[config.mk]
export PLATFORM = asap7
export DESIGN_NAME = muldiv_unit
export DESIGN_NICKNAME = d
export VERILOG_FILES = /design/src/rtl/muldiv_pkg.sv /design/src/rtl/muldiv_step.sv /design/src/rtl/muldiv_unit.sv
export SDC_FILE = /design/constraint.sdc
export NUM_CORES = 1
export LEC_CHECK = 0
export ABC_AREA = 1
export BUFFER_PORTS_ARGS = -buffer_cell BUFx2_ASAP7_75t_R
export CORE_MARGIN = 1
export CORE_UTILIZATION = 55
export CORNER = TC
export DETAILED_ROUTE_END_ITERATION = 7
export GPL_TIMING_DRIVEN = 0
export PLACE_DENSITY = 0.75
export SETUP_SLACK_MARGIN = 20.0
export SYNTH_ARGS = -nofsm -noshare
export SYNTH_HDL_FRONTEND = slang
export SYNTH_SLANG_ARGS = --single-unit
export TNS_END_PERCENT = 10
[constraint.sdc]
# times in ps, capacitances in fF
create_clock -name clk -period 720 [get_ports clk]
set_input_delay 36 -clock clk [delete_from_list [all_inputs] [get_ports clk]]
set_output_delay 36 -clock clk [all_outputs]
set_load 5 [all_outputs]
[src/rtl/muldiv_pkg.sv]
// muldiv_pkg: shared width, op encoding and state definitions for the HI/LO multiply/divide unit
package muldiv_pkg;
  localparam int XLEN = 32;
  localparam int CW = $clog2(XLEN);
  typedef enum logic [1:0] {OP_MULT, OP_MULTU, OP_DIV, OP_DIVU} op_t;
  typedef enum logic [1:0] {S_IDLE, S_PREP, S_RUN, S_FIX} state_t;
endpackage

[src/rtl/muldiv_step.sv]
// muldiv_step: one shift-add multiply or restoring-divide iteration on the {hi,lo} accumulator
// divide path present only when MULDIV_DIV_EN is defined
module muldiv_step
  import muldiv_pkg::*;
(
  input  logic [2*XLEN-1:0] acc,
  input  logic [XLEN-1:0]   opnd,
`ifdef MULDIV_DIV_EN
  input  logic              is_div,
`endif
  output logic [2*XLEN-1:0] nxt
);
  logic [XLEN:0] sum;
  logic [2*XLEN-1:0] mul_n;
  assign sum = {1'b0, acc[2*XLEN-1:XLEN]} + (acc[0] ? {1'b0, opnd} : '0);
  assign mul_n = {sum, acc[XLEN-1:1]};
`ifdef MULDIV_DIV_EN
  logic [XLEN:0] diff;
  logic [2*XLEN-1:0] div_n;
  // remainder shifted left needs XLEN+1 bits before the trial subtract
  assign diff = acc[2*XLEN-1:XLEN-1] - {1'b0, opnd};
  assign div_n = diff[XLEN] ? {acc[2*XLEN-2:0], 1'b0} : {diff[XLEN-1:0], acc[XLEN-2:0], 1'b1};
  assign nxt = is_div ? div_n : mul_n;
`else
  assign nxt = mul_n;
`endif
endmodule

[src/rtl/muldiv_unit.sv]
// muldiv_unit: iterative MULT/MULTU/DIV/DIVU sequencer owning HI/LO; DIV/DIVU need MULDIV_DIV_EN
module muldiv_unit
  import muldiv_pkg::*;
(
  input  logic            clk,
  input  logic            reset,
  input  logic            start,
  input  logic [1:0]      op,
  input  logic [XLEN-1:0] srca,
  input  logic [XLEN-1:0] srcb,
  input  logic            rd_hilo,
  input  logic            sel_hi,
  output logic [XLEN-1:0] hilo_out,
  output logic            busy,
  output logic            stall,
  output logic            done,
  output logic            divzero
);
  state_t state, nxt;
  logic [CW-1:0] cnt;
  logic [2*XLEN-1:0] acc, acc_n, res;
  logic [XLEN-1:0] a, b, opnd, hi, lo, ua, ub;
  logic sgn, neg, sa, sb, accept;
  assign sa = sgn & a[XLEN-1];
  assign sb = sgn & b[XLEN-1];
  assign ua = sa ? -a : a;
  assign ub = sb ? -b : b;
`ifdef MULDIV_DIV_EN
  logic dv, negr, divz;
  assign accept = start & (state == S_IDLE);
  assign res = !dv ? (neg ? -acc : acc) :
               divz ? {a, {XLEN{1'b1}}} :
               {negr ? -acc[2*XLEN-1:XLEN] : acc[2*XLEN-1:XLEN], neg ? -acc[XLEN-1:0] : acc[XLEN-1:0]};
  assign divzero = done & dv & divz;
  muldiv_step u_step (.acc(acc), .opnd(opnd), .is_div(dv), .nxt(acc_n));
`else
  assign accept = start & (state == S_IDLE) & ~op[1];
  assign res = neg ? -acc : acc;
  assign divzero = 1'b0;
  muldiv_step u_step (.acc(acc), .opnd(opnd), .nxt(acc_n));
`endif
  assign busy = state != S_IDLE;
  assign stall = (start | rd_hilo) & busy;
  assign done = state == S_FIX;
  assign hilo_out = sel_hi ? hi : lo;
  always_comb begin
    nxt = state == S_IDLE ? (accept ? S_PREP : S_IDLE) :
          state == S_PREP ? S_RUN :
          state == S_RUN  ? (cnt == '0 ? S_FIX : S_RUN) : S_IDLE;
  end
  always_ff @(posedge clk) begin
    if (reset) begin
      state <= S_IDLE;
      hi <= '0;
      lo <= '0;
    end else begin
      state <= nxt;
      if (accept) begin
        a <= srca;
        b <= srcb;
        sgn <= ~op[0];
`ifdef MULDIV_DIV_EN
        dv <= op[1];
`endif
      end
      if (state == S_PREP) begin
        cnt <= CW'(XLEN - 1);
        neg <= sa ^ sb;
`ifdef MULDIV_DIV_EN
        negr <= sa;
        divz <= b == '0;
        acc <= {{XLEN{1'b0}}, dv ? ua : ub};
        opnd <= dv ? ub : ua;
`else
        acc <= {{XLEN{1'b0}}, ub};
        opnd <= ua;
`endif
      end
      if (state == S_RUN) begin
        acc <= acc_n;
        cnt <= cnt - 1'b1;
      end
      if (state == S_FIX) {hi, lo} <= res;
    end
  end
endmodule

# ---- Yosys cells after proc, flatten, opt, wreduce, memory -nomap -nowiden
# Index checks and enable logic that the tools add are counted.
dict set report classes {
  n_addsub 5
  multipliers 0
  n_div 0
  order_cmp 0
  n_eq_ne 3
  n_shift 0
  n_mux 14
  bitwise 10
  reduce_logical 7
}
# operator count
set op_table {}
lappend op_table {{$mux W64} 3}
lappend op_table {{$mux W32} 4}
lappend op_table {{$neg A32 Y32} 2}
lappend op_table {{$neg A64 Y64} 1}
lappend op_table {{$add A32 B33 Y33} 1}
lappend op_table {{$mux W5} 2}
lappend op_table {{$mux W2} 3}
lappend op_table {{$reduce_and A2 Y1} 3}
lappend op_table {{$and A1 B1 Y1} 5}
lappend op_table {{$logic_not A5 Y1} 1}
lappend op_table {{$sub A5 B1 Y5 const B} 1}
lappend op_table {{$eq A2 B2 Y1 const B} 2}
lappend op_table {{$reduce_bool A2 Y1} 2}
lappend op_table {{$not A1 Y1} 3}
lappend op_table {{$eq A2 B1 Y1 const B} 1}
lappend op_table {{$logic_not A2 Y1} 1}
lappend op_table {{$mux W1} 2}
lappend op_table {{$or A1 B1 Y1} 1}
lappend op_table {{$xor A1 B1 Y1} 1}
dict set report totals {
  regBits 233
  latchBits 0
  ram_bits 0
  mem_bits_ro 0
  input_bits 71
  out_inout_bits 36
  elab_cells 49
  n_memories 0
}

# ---- Longest topological paths before layout
# Gate-level depths: netlist (run 1).
dict set report logic_depth {
  ltp_word 5
  mapped_depth 14
  ltp_nobuf 11
}

# ---- Cells and area by module
# A second synthesis (run 1) with hierarchy kept.
dict set report unflattened {
  hier_cells 2312
  hier_area_um2 273.010
}
# module n_inst cells_each area_each_um2 seq_area_each_um2
set modules_own_cells {}
lappend modules_own_cells {muldiv_unit 1 1741 210.871 67.943}
lappend modules_own_cells {muldiv_step 1 571 62.140 0.000}

# ---- Worst setup path after synthesis (run 1)
# Ideal clock, no wire load.
dict set report synth_timing {
  path_type {register to register}
  from {register acc[0]}
  to {register acc[55]}
  setup_time_ps 20.6
  arrival_ps 348.3
  setup_slack_ps 351.1
  stages_incl_launch_ff 15
  path_buffers 3
  period_less_slack_ps 368.9
  cell_sequence {DFFHQNx1 -> BUFx12f -> BUFx12f -> BUFx12f -> NOR2x1 -> INVx1 -> FAx1 -> NAND2x1 -> AOI21x1 -> NAND2x2 -> NAND2x1 -> NAND2x1 -> AOI21x1 -> AND2x2 -> OAI21x1}
}
dict set report synth_via {
  elab_chain_len 3
}
# element line_no
set synth_rtl {}
lappend synth_rtl {{start: declaration} muldiv_unit.sv:21} ;# logic [2*XLEN-1:0] acc, acc_n, res;
lappend synth_rtl {{start signal: assignment} muldiv_unit.sv:75} ;# acc <= {{XLEN{1'b0}}, ub};
lappend synth_rtl {{start signal: assignment} muldiv_unit.sv:80} ;# acc <= acc_n;
lappend synth_rtl {{$mux W32} muldiv_step.sv:15} ;# assign sum = {1'b0, acc[2*XLEN-1:XLEN]} + (acc[0] ? {1'b0, opnd} : '0);
lappend synth_rtl {{$add A32 B33 Y33} muldiv_step.sv:15}
lappend synth_rtl {{$mux W64} muldiv_unit.sv:79} ;# if (state == S_RUN) begin
# Every way passes these cells.
# A chain may end at the register's enable or synchronous reset.

# ---- Final worst setup path (run 1)
dict set report layout_timing {
  from {register acc[0]}
  to {register acc[63]}
}
# Same word-level chain as after synthesis.

==> flow_summary.yaml, run 1 <==
placed_design:
  io_buffers: 104
  hpwl_um: 4510
  post_dp_cell_area_um2: 257
  gp_congestion: 0.613
  place_inst: 2287
logic_synthesis:
  synthTopCellsByArea: "DFFHQNx1, NOR2x1, NAND2x1"
  netlist_area_um2: 245
  synthDistinctLibCells: 38
  synthCells: 2029
  syn_nets: 2101
  synth-seq-area-share_pct: 27.7
  synth_top_area_cell: "DFFHQNx1"
  avgSynthCellArea_um2: 0.121
  netlist.area_leader.share_pct: 27.7
  yosys_warnings: 1
  synth_seq_cells: 233
routing:
  ant_nets: 0
  wl_per_cell_um: 2.31
  viasPerCell: 7.36
  wl_m3_um: 3000
  drt_iter0_markers: 325
  wl_m4_um: 611
  first_pass_iters: 4
  drt_wl_total_um: 6020
  drc: 0
  vias: 19200
  wl_m2_um: 2310
timing:
  min_period_over_period_pct: 57.4
  final-hold-violation-count: 0
  worst_slew_pin_slew_ps: 100
  fin_skew_ps: 9.48
  rsz0062_at_grt: "false"
  timing.fmax_mhz: 2420
  tns_ps: 0
  slew_violations: 0
  finalSetupViolCount: 0
  relSlewSlack_pct: 68.6
  finalCriticalPeriod_ps: 413
worst_setup_path:
  critPathMaxStageDelay_ps: 60
  cp-end-kind: "flip-flop"
  crit_required_ps: 809
  crit_start: "acc[0]$_DFFE_PP_"
  worst_ep_arrival_time_ps: 503
  cp_cell_sequence: "BUFx12f > BUFx12f > BUFx12f > NOR2x1 > INVx1 > FAx1 > NAND2x1 > AOI21x1 > NAND2x2 > NAND2x1 > NAND2x1 > AOI21x1 > AOI21x1 > OAI21x1"
  path_max_fanout: 10
  startpoint_type: "flip-flop"
  worst-setup-path-type: "flip-flop to flip-flop"
  cpMaxStageDelayCell: "DFFHQNx1"
  r2r_start: "acc[0]$_DFFE_PP_"
global_route:
  grt_usage_pct: 13.5
  grt_pass1_wl_um: 9370
  grt_pass1_vias: 17700
  grt-ovfl-total: 0
  grt_max_degree: 15
floorplanning:
  die_area_um2: 534
  die_w_um: 23.1
  core-area_um2: 438
  start_util_pct: 56.0
  die_h_um: 23.1
  rows: 77
  io_pins: 107
power_and_ir_drop:
  p_leak_nw: 247
  p_total_mw: 2.16
  ir_worst_vdd_mv: 2.45
  power_density_nw_per_um2: 7570
worst_hold_path:
  hold_class: "primary input to flip-flop"
  hp-start: "reset"
cells_and_area:
  layout-drive-gt1-share_pct: 38.6
  final_area_um2: 285
  diodes: 0
  fin_util_pct: 65.1
  nets: 2497
  fillCellCount: 2150
  stdcell_count: 2602
  area_growth_pct: 16.1
clocking:
  htree_levels: 1
  cts_buffers: 29
  cts_buffer_depth: 3
  insertion_delay_ps: 106
  cts_tree: "built"
  cts.sinks: 233
  root_buffer: "BUFx4"
  clk_pin_slew_ps: 17
  post-cts-setup-buffers: 0
  ctsResizeCount: 0
flow_run:
  maxCapViolations: 0
status:
  status: "complete, no violations"
-- final timing paths --
check             cells after the start                     to  slack (ps)
setup reg to reg                     14  acc[63]$_SDFFCE_PN0P_         307
hold / removal                        5     opnd[31]$_DFFE_PP_          14
setup / recovery                     14  acc[63]$_SDFFCE_PN0P_         307
hold reg to reg                       1   cnt[1]$_SDFFCE_PN1P_          56
-- Yosys cell counts (all sizes together) --
master / number
AOI21: 151
AND4: 16
OA21: 122
OAI21: 143
NAND3: 32
XOR2: 113
TIELO: 1
AND2: 98
FA: 1
OR4: 4
OR3: 14
NOR2: 261
AO21: 203
OA211: 1
DFFHQN: 233
OAI22: 16
AOI22: 1
XNOR2: 23
AOI211: 2
AND3: 46
NOR3: 8
AO32: 5
BUF: 99
AO22: 11
OR2: 16
NAND2: 224
INV: 185
-- report_power, final --
group	switching (mW)	internal [mW]	total, mW
combinational	0.598	0.519	1.12
sequential	0.129	0.541	0.670
clock	0.151	0.218	0.369
-- layout make-up --
| class | instances | area, um^2 | share of cell area (%) |
|---|---|---|---|
| Clock inverter | 7 | 0.510 | 0.179 |
| Clock buffer | 47 | 8.00 | 2.81 |
| Timing Repair Buffer | 365 | 26.6 | 9.34 |
| Tie cell | 1 | 0.0437 | 0.0154 |
| Tap cell | 154 | 4.49 | 1.58 |
| Multi-Input combinational cell | 1511 | 161 | 56.5 |
| Sequential cell | 233 | 67.9 | 23.8 |
| Buffer | 99 | 8.30 | 2.91 |
| Inverter | 185 | 8.18 | 2.87 |
-- cell usage in the layout, fill, tap and decap left out, drive strengths merged --
cell / netlist / layout
NOR2: 261 / 261
OR3: 14 / 14
OA211: 1 / 1
NAND2: 224 / 224
AND2: 98 / 98
XNOR2: 23 / 23
BUF: 99 / 511
TIELO: 1 / 1
OAI21: 143 / 143
AO21: 203 / 203
AOI22: 1 / 1
AOI211: 2 / 2
INV: 185 / 192
DFFHQN: 233 / 233
AOI21: 151 / 151
NAND3: 32 / 32
AO22: 11 / 11
AO32: 5 / 5
OR2: 16 / 16
XOR2: 113 / 113
NOR3: 8 / 8
AND4: 16 / 16
OA21: 122 / 122
OR4: 4 / 4
OAI22: 16 / 16
AND3: 46 / 46
FA: 1 / 1
-- layer usage --
layer / vias to the layer above / part of all wire, % / track usage (%)
M2: 10500 / 38 / 32.6
M3: 1132 / 50 / 28.3
M6: 0 / 0 / 0
M7: - / 0 / 0
M1: 7445 / - / -
M4: 107 / 10 / 2.54
M5: 0 / 1.7 / 1.90
-- flip-flops by register name (all words and copies together) (netlist names) --
register	count
a	32
acc	64
b	32
cnt	5
hi	32
lo	32
neg	1
opnd	32
sgn	1
state	2
-- cell families after synthesis --
kind of cell | after synthesis | synth area share [%]
compound gates | 655 | 28.3
flops | 233 | 27.7
fa+ha+maj | 1 | 0.0832
simple gates | 719 | 28.3
xor+xnor | 136 | 8.89
other cells | 1 | 0.0178
buf+inv | 284 | 6.72
-- critical path: cells and delay by family, from the launching register on --
family / cells / cell delay (ps)
buf+inv: 4 / 99
simple gates: 5 / 97
compound gates: 4 / 85
flops: 1 / 60
fa+ha+maj: 1 / 44
-- per-stage QoR --
step	hold slack, ps	worst slack (ps)
global route	7.95	293
finish	14.3	307
global placement	53.6	317
detailed placement	54.2	311
floorplan	44.2	351
CTS	0.590	313
-- what timing repair did --
action / 4_1_cts / 5_1_grt
hold endpoints to repair: 71 / 2
endpoints found under the setup margin: 0 / 0
hold buffers: 259 / 2
Power figures use the tool's default switching activity.
==> run 2, diff against run 1 <==
Settings changed: PLACE_DENSITY 0.75 to 0.78.
Clock period 720 ps to 364 ps, I/O delays scaled along.
==> run 2 against run 1 <==
  * Global-route usage is 0.65 points higher
  * Final cell count is 4.0% higher
  * Largest power group unchanged
  * Die area stayed put
  * Largest cell class unchanged
  * The run now ends with negative setup slack unresolved
  * Critical path type unchanged
  * Worst setup slack worse by 320 ps
==> flow_summary.yaml, run 2 (synthesis results as in run 1) <==
floorplanning:
  core-area_um2: 438
  io_pins: 107
  die_w_um: 23.1
  die_h_um: 23.1
  rows: 77
  start_util_pct: 56.0
  die_area_um2: 534
clocking:
  root_buffer: "BUFx4"
  clk_pin_slew_ps: 17
  htree_levels: 1
  cts_buffers: 29
  cts_buffer_depth: 3
  cts.sinks: 233
  cts_tree: "built"
  insertion_delay_ps: 109
routing:
  ant_nets: 0
  drc: 0
  first_pass_iters: 4
  drt_iter0_markers: 418
  vias: 20000
  wl_per_cell_um: 2.35
  drt_wl_total_um: 6370
  viasPerCell: 7.39
timing:
  finalWorstSetupSlack_ps: -10.5
  slew_violations: 0
  hold_slack_ps: 8.64
  tns_ps: -74.9
  finalSetupViolCount: 16
  final-hold-violation-count: 0
  relSlewSlack_pct: 71.0
  min_period_over_period_pct: 103
  finalCriticalPeriod_ps: 375
  worst_slew_pin_slew_ps: 92.9
  rsz0062_at_grt: "true"
  timing.fmax_mhz: 2670
  fin_skew_ps: 9.90
power_and_ir_drop:
  power_density_nw_per_um2: 14800
  p_leak_nw: 260
  ir_worst_vdd_mv: 4.42
cells_and_area:
  stdcell_count: 2707
  top_register: "acc"
  nets: 2604
  fin_util_pct: 67.4
  largest_register_ff_count: 64
  final_cell_mix: "BUFx2, DFFHQNx1, NOR2x1"
  final_common_cell: "BUFx2"
  ff_latch_area_um2: 68.0
  fillCellCount: 1969
  final_area_um2: 295
  area_growth_pct: 20.4
  layout-drive-gt1-share_pct: 42.5
  multi_input_area_um2: 163
  diodes: 0
global_route:
  grt_max_degree: 16
  grt_pass1_vias: 18600
  grt_usage_pct: 14.2
  grt_pass1_wl_um: 9790
  grt-ovfl-total: 0
placed_design:
  io_buffers: 104
  hpwl_um: 4450
  post_dp_cell_area_um2: 257
  place_inst: 2287
  gp_congestion: 0.619
worst_setup_path:
  worst_ep_arrival_time_ps: 464
  crit_required_ps: 453
  cp-end-kind: "flip-flop"
  path_max_fanout: 6
  startpoint_type: "flip-flop"
  worst-setup-path-type: "flip-flop to flip-flop"
worst_hold_path:
  hold_class: "primary input to flip-flop"
status:
  violations: "negative setup slack"
  status: "finished with violations"
flow_run:
  maxCapViolations: 0
[run 2: cell types whose count changed in the layout (fill, tap and decap cells not counted), moves of 6 or more]
| cell | previous run | this run |
|---|---|---|
| BUFx2 | 462 | 524 |
| BUFx3 | 2 | 42 |
| NAND2x1 | 213 | 207 |
| NAND2x2 | 11 | 17 |
| NOR2x1 | 226 | 213 |
| NOR2x2 | 35 | 48 |
[run 2: final cells by class]
cell class	count	share of cell area [%]
buffer	99	2.84
sequential	233	23.0
timing repair buffer	472	12.0
tie	1	0.0148
multi-input combinational	1511	55.2
clock buffer	48	2.59
clock inverter	4	0.114
tap	154	1.52
inverter	185	2.79
[run 2: timing repair]
item	CTS	global route
gates resized for setup	27	18
endpoints found under the setup margin	64	74
pin swaps	50	58
hold buffers	327	0
gates cloned	1	0
hold endpoints to repair	72	0
setup buffers	26	14
[run 2: power by group]
part / internal [mW] / total (mW) / switching, mW
Combinational: 1.09 / 2.33 / 1.24
Sequential: 1.07 / 1.33 / 0.262
Clock: 0.402 / 0.697 / 0.296
[run 2: worst max-delay path, cell delays in order (launching register included)]
cell and delay (ps):
DFFHQNx1 58, BUFx12 28, BUFx12f 18, BUFx12f 18, NOR2x2 13, NAND2x2 15
FAx1 32, NAND2x1 27, AOI21x1 27, NAND2x2 27, NAND2x2 14, BUFx3 22
XOR2x2 31, AO22x1 21
[run 2: path summary, 6_finish.rpt]
| check | slack (ps) | from | depth (start not counted) | end |
|---|---|---|---|---|
| setup / recovery | -11 | acc[0]$_DFFE_PP_ | 13 | acc[39]$_SDFFCE_PN0P_ |
| hold / removal | 9 | reset | 6 | hi[31]$_SDFFE_PP0P_ |
| setup reg to reg | -11 | acc[0]$_DFFE_PP_ | 13 | acc[39]$_SDFFCE_PN0P_ |
| hold reg to reg | 56 | cnt[1]$_SDFFCE_PN1P_ | 1 | cnt[1]$_SDFFCE_PN1P_ |
[run 2: per-stage QoR]
| stage | setup slack [ps] | power [mW] |
|---|---|---|
| 4_1_cts | -12.8 | 4.27 |
| 6_report | -10.5 | 4.36 |
| 3_5_place_dp | -40.7 | 3.44 |
| 5_1_grt | -23.9 | 4.47 |
| 3_3_place_gp | -39.2 | 3.42 |
| 2_1_floorplan | -0.284 | 3.17 |
[run 2: per-layer routing]
| metal | vias to the layer above | wire (um) | track usage [%] |
|---|---|---|---|
| M6 | 0 | 0 | 0 |
| M2 | 10800 | 2320 | 33.5 |
| M4 | 134 | 725 | 2.70 |
| M1 | 7651 | - | - |
| M7 | - | 0 | 0 |
| M5 | 0 | 118 | 2.14 |
| M3 | 1398 | 3200 | 30.1 |
==> run 3, diff against run 2 <==
Settings changed: ABC_AREA 1 to unset, CAP_MARGIN set to 20, PLACE_DENSITY 0.78 to unset, PLACE_DENSITY_LB_ADDON set to 0.1.
==> run 3 against run 2 <==
  * The run still ends with negative setup slack unresolved
  * Area after synthesis shrank 5.5%
  * Register-to-register slack worse by 100 ps
  * Via count is 0.49% lower
  * Global-route usage grew 0.79 points
  * Die area decreased by 5.1%
  * Combinational power fell by 8%
  * Worst setup slack got worse by 100 ps
  * Largest cell class unchanged
==> flow_summary.yaml, run 3 <==
worst_setup_path:
  cpMaxStageDelayCell: "DFFHQNx2"
  critPathMaxStageDelay_ps: 65
  r2r_start: "acc[0]$_DFFE_PP_"
  crit_start: "acc[0]$_DFFE_PP_"
  path_common_cell: "BUFx12f"
  cp_top_family: "compound AO/OA/AOI/OAI gates"
  cp_cell_sequence: "BUFx6f > BUFx12f > BUFx12f > BUFx12f > BUFx12f > OR3x1 > FAx1 > AO31x2 > AO32x1 > AO22x2 > AO22x2 > AO211x2 > AND5x2 > AO211x2"
  r2r_setup_slack_ps: -114
  cp_num_buf_inv: 5
  worst_ep_arrival_time_ps: 566
  startpoint_type: "flip-flop"
  worst-setup-path-type: "flip-flop to flip-flop"
  cp-end-kind: "flip-flop"
  path_max_fanout: 4
  crit_required_ps: 452
floorplanning:
  io_pins: 107
  die_w_um: 22.5
  core-area_um2: 414
  die_area_um2: 507
  start_util_pct: 55.9
  rows: 75
  die_h_um: 22.5
flow_run:
  maxCapViolations: 0
cells_and_area:
  stdcell_count: 2521
  fin_util_pct: 67.4
  nets: 2422
  layout-drive-gt1-share_pct: 50.4
  top_register: "acc"
  final_common_cell: "BUFx2"
  final_cell_mix: "BUFx2, DFFHQNx1, AO21x1"
  area_growth_pct: 20.6
  diodes: 0
  largest_register_ff_count: 64
worst_hold_path:
  hold_class: "primary input to flip-flop"
  hp-start: "srca[11]"
clocking:
  cts_buffers: 29
  insertion_delay_ps: 106
  htree_levels: 1
  cts.sinks: 233
  cts_buffer_depth: 3
  clk_pin_slew_ps: 17
  cts_tree: "built"
  root_buffer: "BUFx4"
logic_synthesis:
  yosys-top-cells-count: "DFFHQNx1, AO21x1, BUFx2"
  netlist.area_leader.share_pct: 29.3
  yosysMostFrequentCell: "DFFHQNx1"
  synthCells: 1873
  netlist_area_um2: 232
  synth_seq_cells: 233
  async_flop_share_pct: 0
  synthTopCellsByArea: "DFFHQNx1, AO21x1, XNOR2x2"
  synth_top_area_cell: "DFFHQNx1"
  synthDistinctLibCells: 45
  yosys_warnings: 1
  avgSynthCellArea_um2: 0.124
  syn_nets: 1945
  synth-seq-area-share_pct: 29.3
  ys.flop_type: "DFFHQNx1"
power_and_ir_drop:
  ir_worst_vdd_mv: 4.72
  p_leak_nw: 255
  p_total_mw: 4.13
  power_density_nw_per_um2: 14800
routing:
  ant_nets: 0
  wl_m2_um: 2380
  drt_wl_total_um: 6460
  wl_m3_um: 3100
  wl_per_cell_um: 2.56
  drt_iter0_markers: 560
  first_pass_iters: 4
  viasPerCell: 7.89
  wl_m4_um: 778
  drc: 0
  vias: 19900
timing:
  slew_violations: 0
  rsz0062_at_grt: "true"
  worst_slew_pin_slew_ps: 81.7
  finalSetupViolCount: 40
  finalCriticalPeriod_ps: 478
  fin_skew_ps: 9.13
  min_period_over_period_pct: 131
  finalWorstSetupSlack_ps: -114
  final-hold-violation-count: 0
  relSlewSlack_pct: 74.5
  timing.fmax_mhz: 2090
  hold_slack_ps: 9.46
global_route:
  grt-busiest-layer: "M2"
  grt_use_m3_pct: 30.5
  grt_usage_pct: 15.0
  grt_pass1_wl_um: 9710
  globalRoutem4Util_pct: 3.68
  m2_usage_pct: 35.4
  grt-ovfl-total: 0
  grt_pass1_vias: 17800
  grt_max_degree: 15
placed_design:
  place_inst: 2127
  io_buffers: 104
  gp_congestion: 0.619
  hpwl_um: 4520
status:
  violations: "negative setup slack"
  status: "finished with violations"
[run 3: cell count changes after synthesis, sizes merged, moves of 35 or more]
cell | before | now
OAI21 | 143 | 27
AOI21 | 151 | 44
AND4 | 16 | 51
OA211 | 1 | 106
BUF | 99 | 154
XOR2 | 113 | 50
NOR2 | 261 | 135
NAND2 | 224 | 118
OA21 | 122 | 80
XNOR2 | 23 | 108
INV | 185 | 104
OR3 | 14 | 93
[run 3: timing repair]
action / in CTS / in global routing
resized for setup: 44 / 23
pin swaps: 31 / 30
hold buffers: 328 / 0
hold endpoints to repair: 67 / 0
endpoints found under the setup margin: 89 / 87
setup buffers: 13 / 1
[run 3: tightest hold or removal path: cells and delay by family]
kind / cells / cell delay, ps
compound gates: 1 / 21
buf+inv: 5 / 86
[run 3: kinds of logic after synthesis]
| family | count (synthesis) | synth area share (%) |
|---|---|---|
| AND/OR/NAND/NOR | 645 | 25.7 |
| other | 1 | 0.0189 |
| XOR/XNOR | 158 | 11.0 |
| flip-flops | 233 | 29.3 |
| buffers and inverters | 258 | 7.01 |
| adder cells (fa/ha/maj) | 20 | 1.16 |
| AO/OA/AOI/OAI | 558 | 25.8 |
[run 3: final cells by class]
| type | instances | area (um^2) |
|---|---|---|
| Tap cell | 150 | 4.37 |
| Multi-Input combinational cell | 1381 | 149 |
| Clock buffer | 51 | 7.51 |
| Sequential cell | 233 | 68.0 |
| Inverter | 104 | 4.64 |
| Tie cell | 1 | 0.0437 |
| Fill cell | 2029 | 135 |
| Clock inverter | 1 | 0.0729 |
| Timing Repair Buffer | 446 | 32.8 |
| Buffer | 154 | 13.1 |
[run 3: path summary, 6_finish.rpt]
check / endpoint / depth (start not counted)
setup reg to reg: acc[59]$_SDFFCE_PN0P_ / 14
hold reg to reg: cnt[4]$_SDFFCE_PN1P_ / 1
hold / removal: a[11]$_DFFE_PP_ / 6
setup / recovery: acc[59]$_SDFFCE_PN0P_ / 14
[run 3: report_power, final]
| part | internal, mW | leakage, nW | switching, mW |
|---|---|---|---|
| registers | 1.09 | 52.7 | 0.238 |
| logic | 1.13 | 192 | 1.01 |
| clock network | 0.379 | 9.95 | 0.286 |
[run 3: metal layers]
metal	vias up	part of all wire, %
M7	-	0.046
M6	2	0
M5	2	3.0
M4	167	12
M3	1445	48
M2	10800	37
M1	7493	-
[run 3: through the flow]
| step | worst slack [ps] | instance area [um^2] | TNS, ps |
|---|---|---|---|
| global placement | -172 | 244 | -2978 |
| floorplan | -122 | 233 | -1474 |
| finish | -114 | 279 | -1998 |
| CTS | -114 | 278 | -1883 |
| global route | -125 | 279 | -2400 |
| detailed placement | -174 | 244 | -3071 |
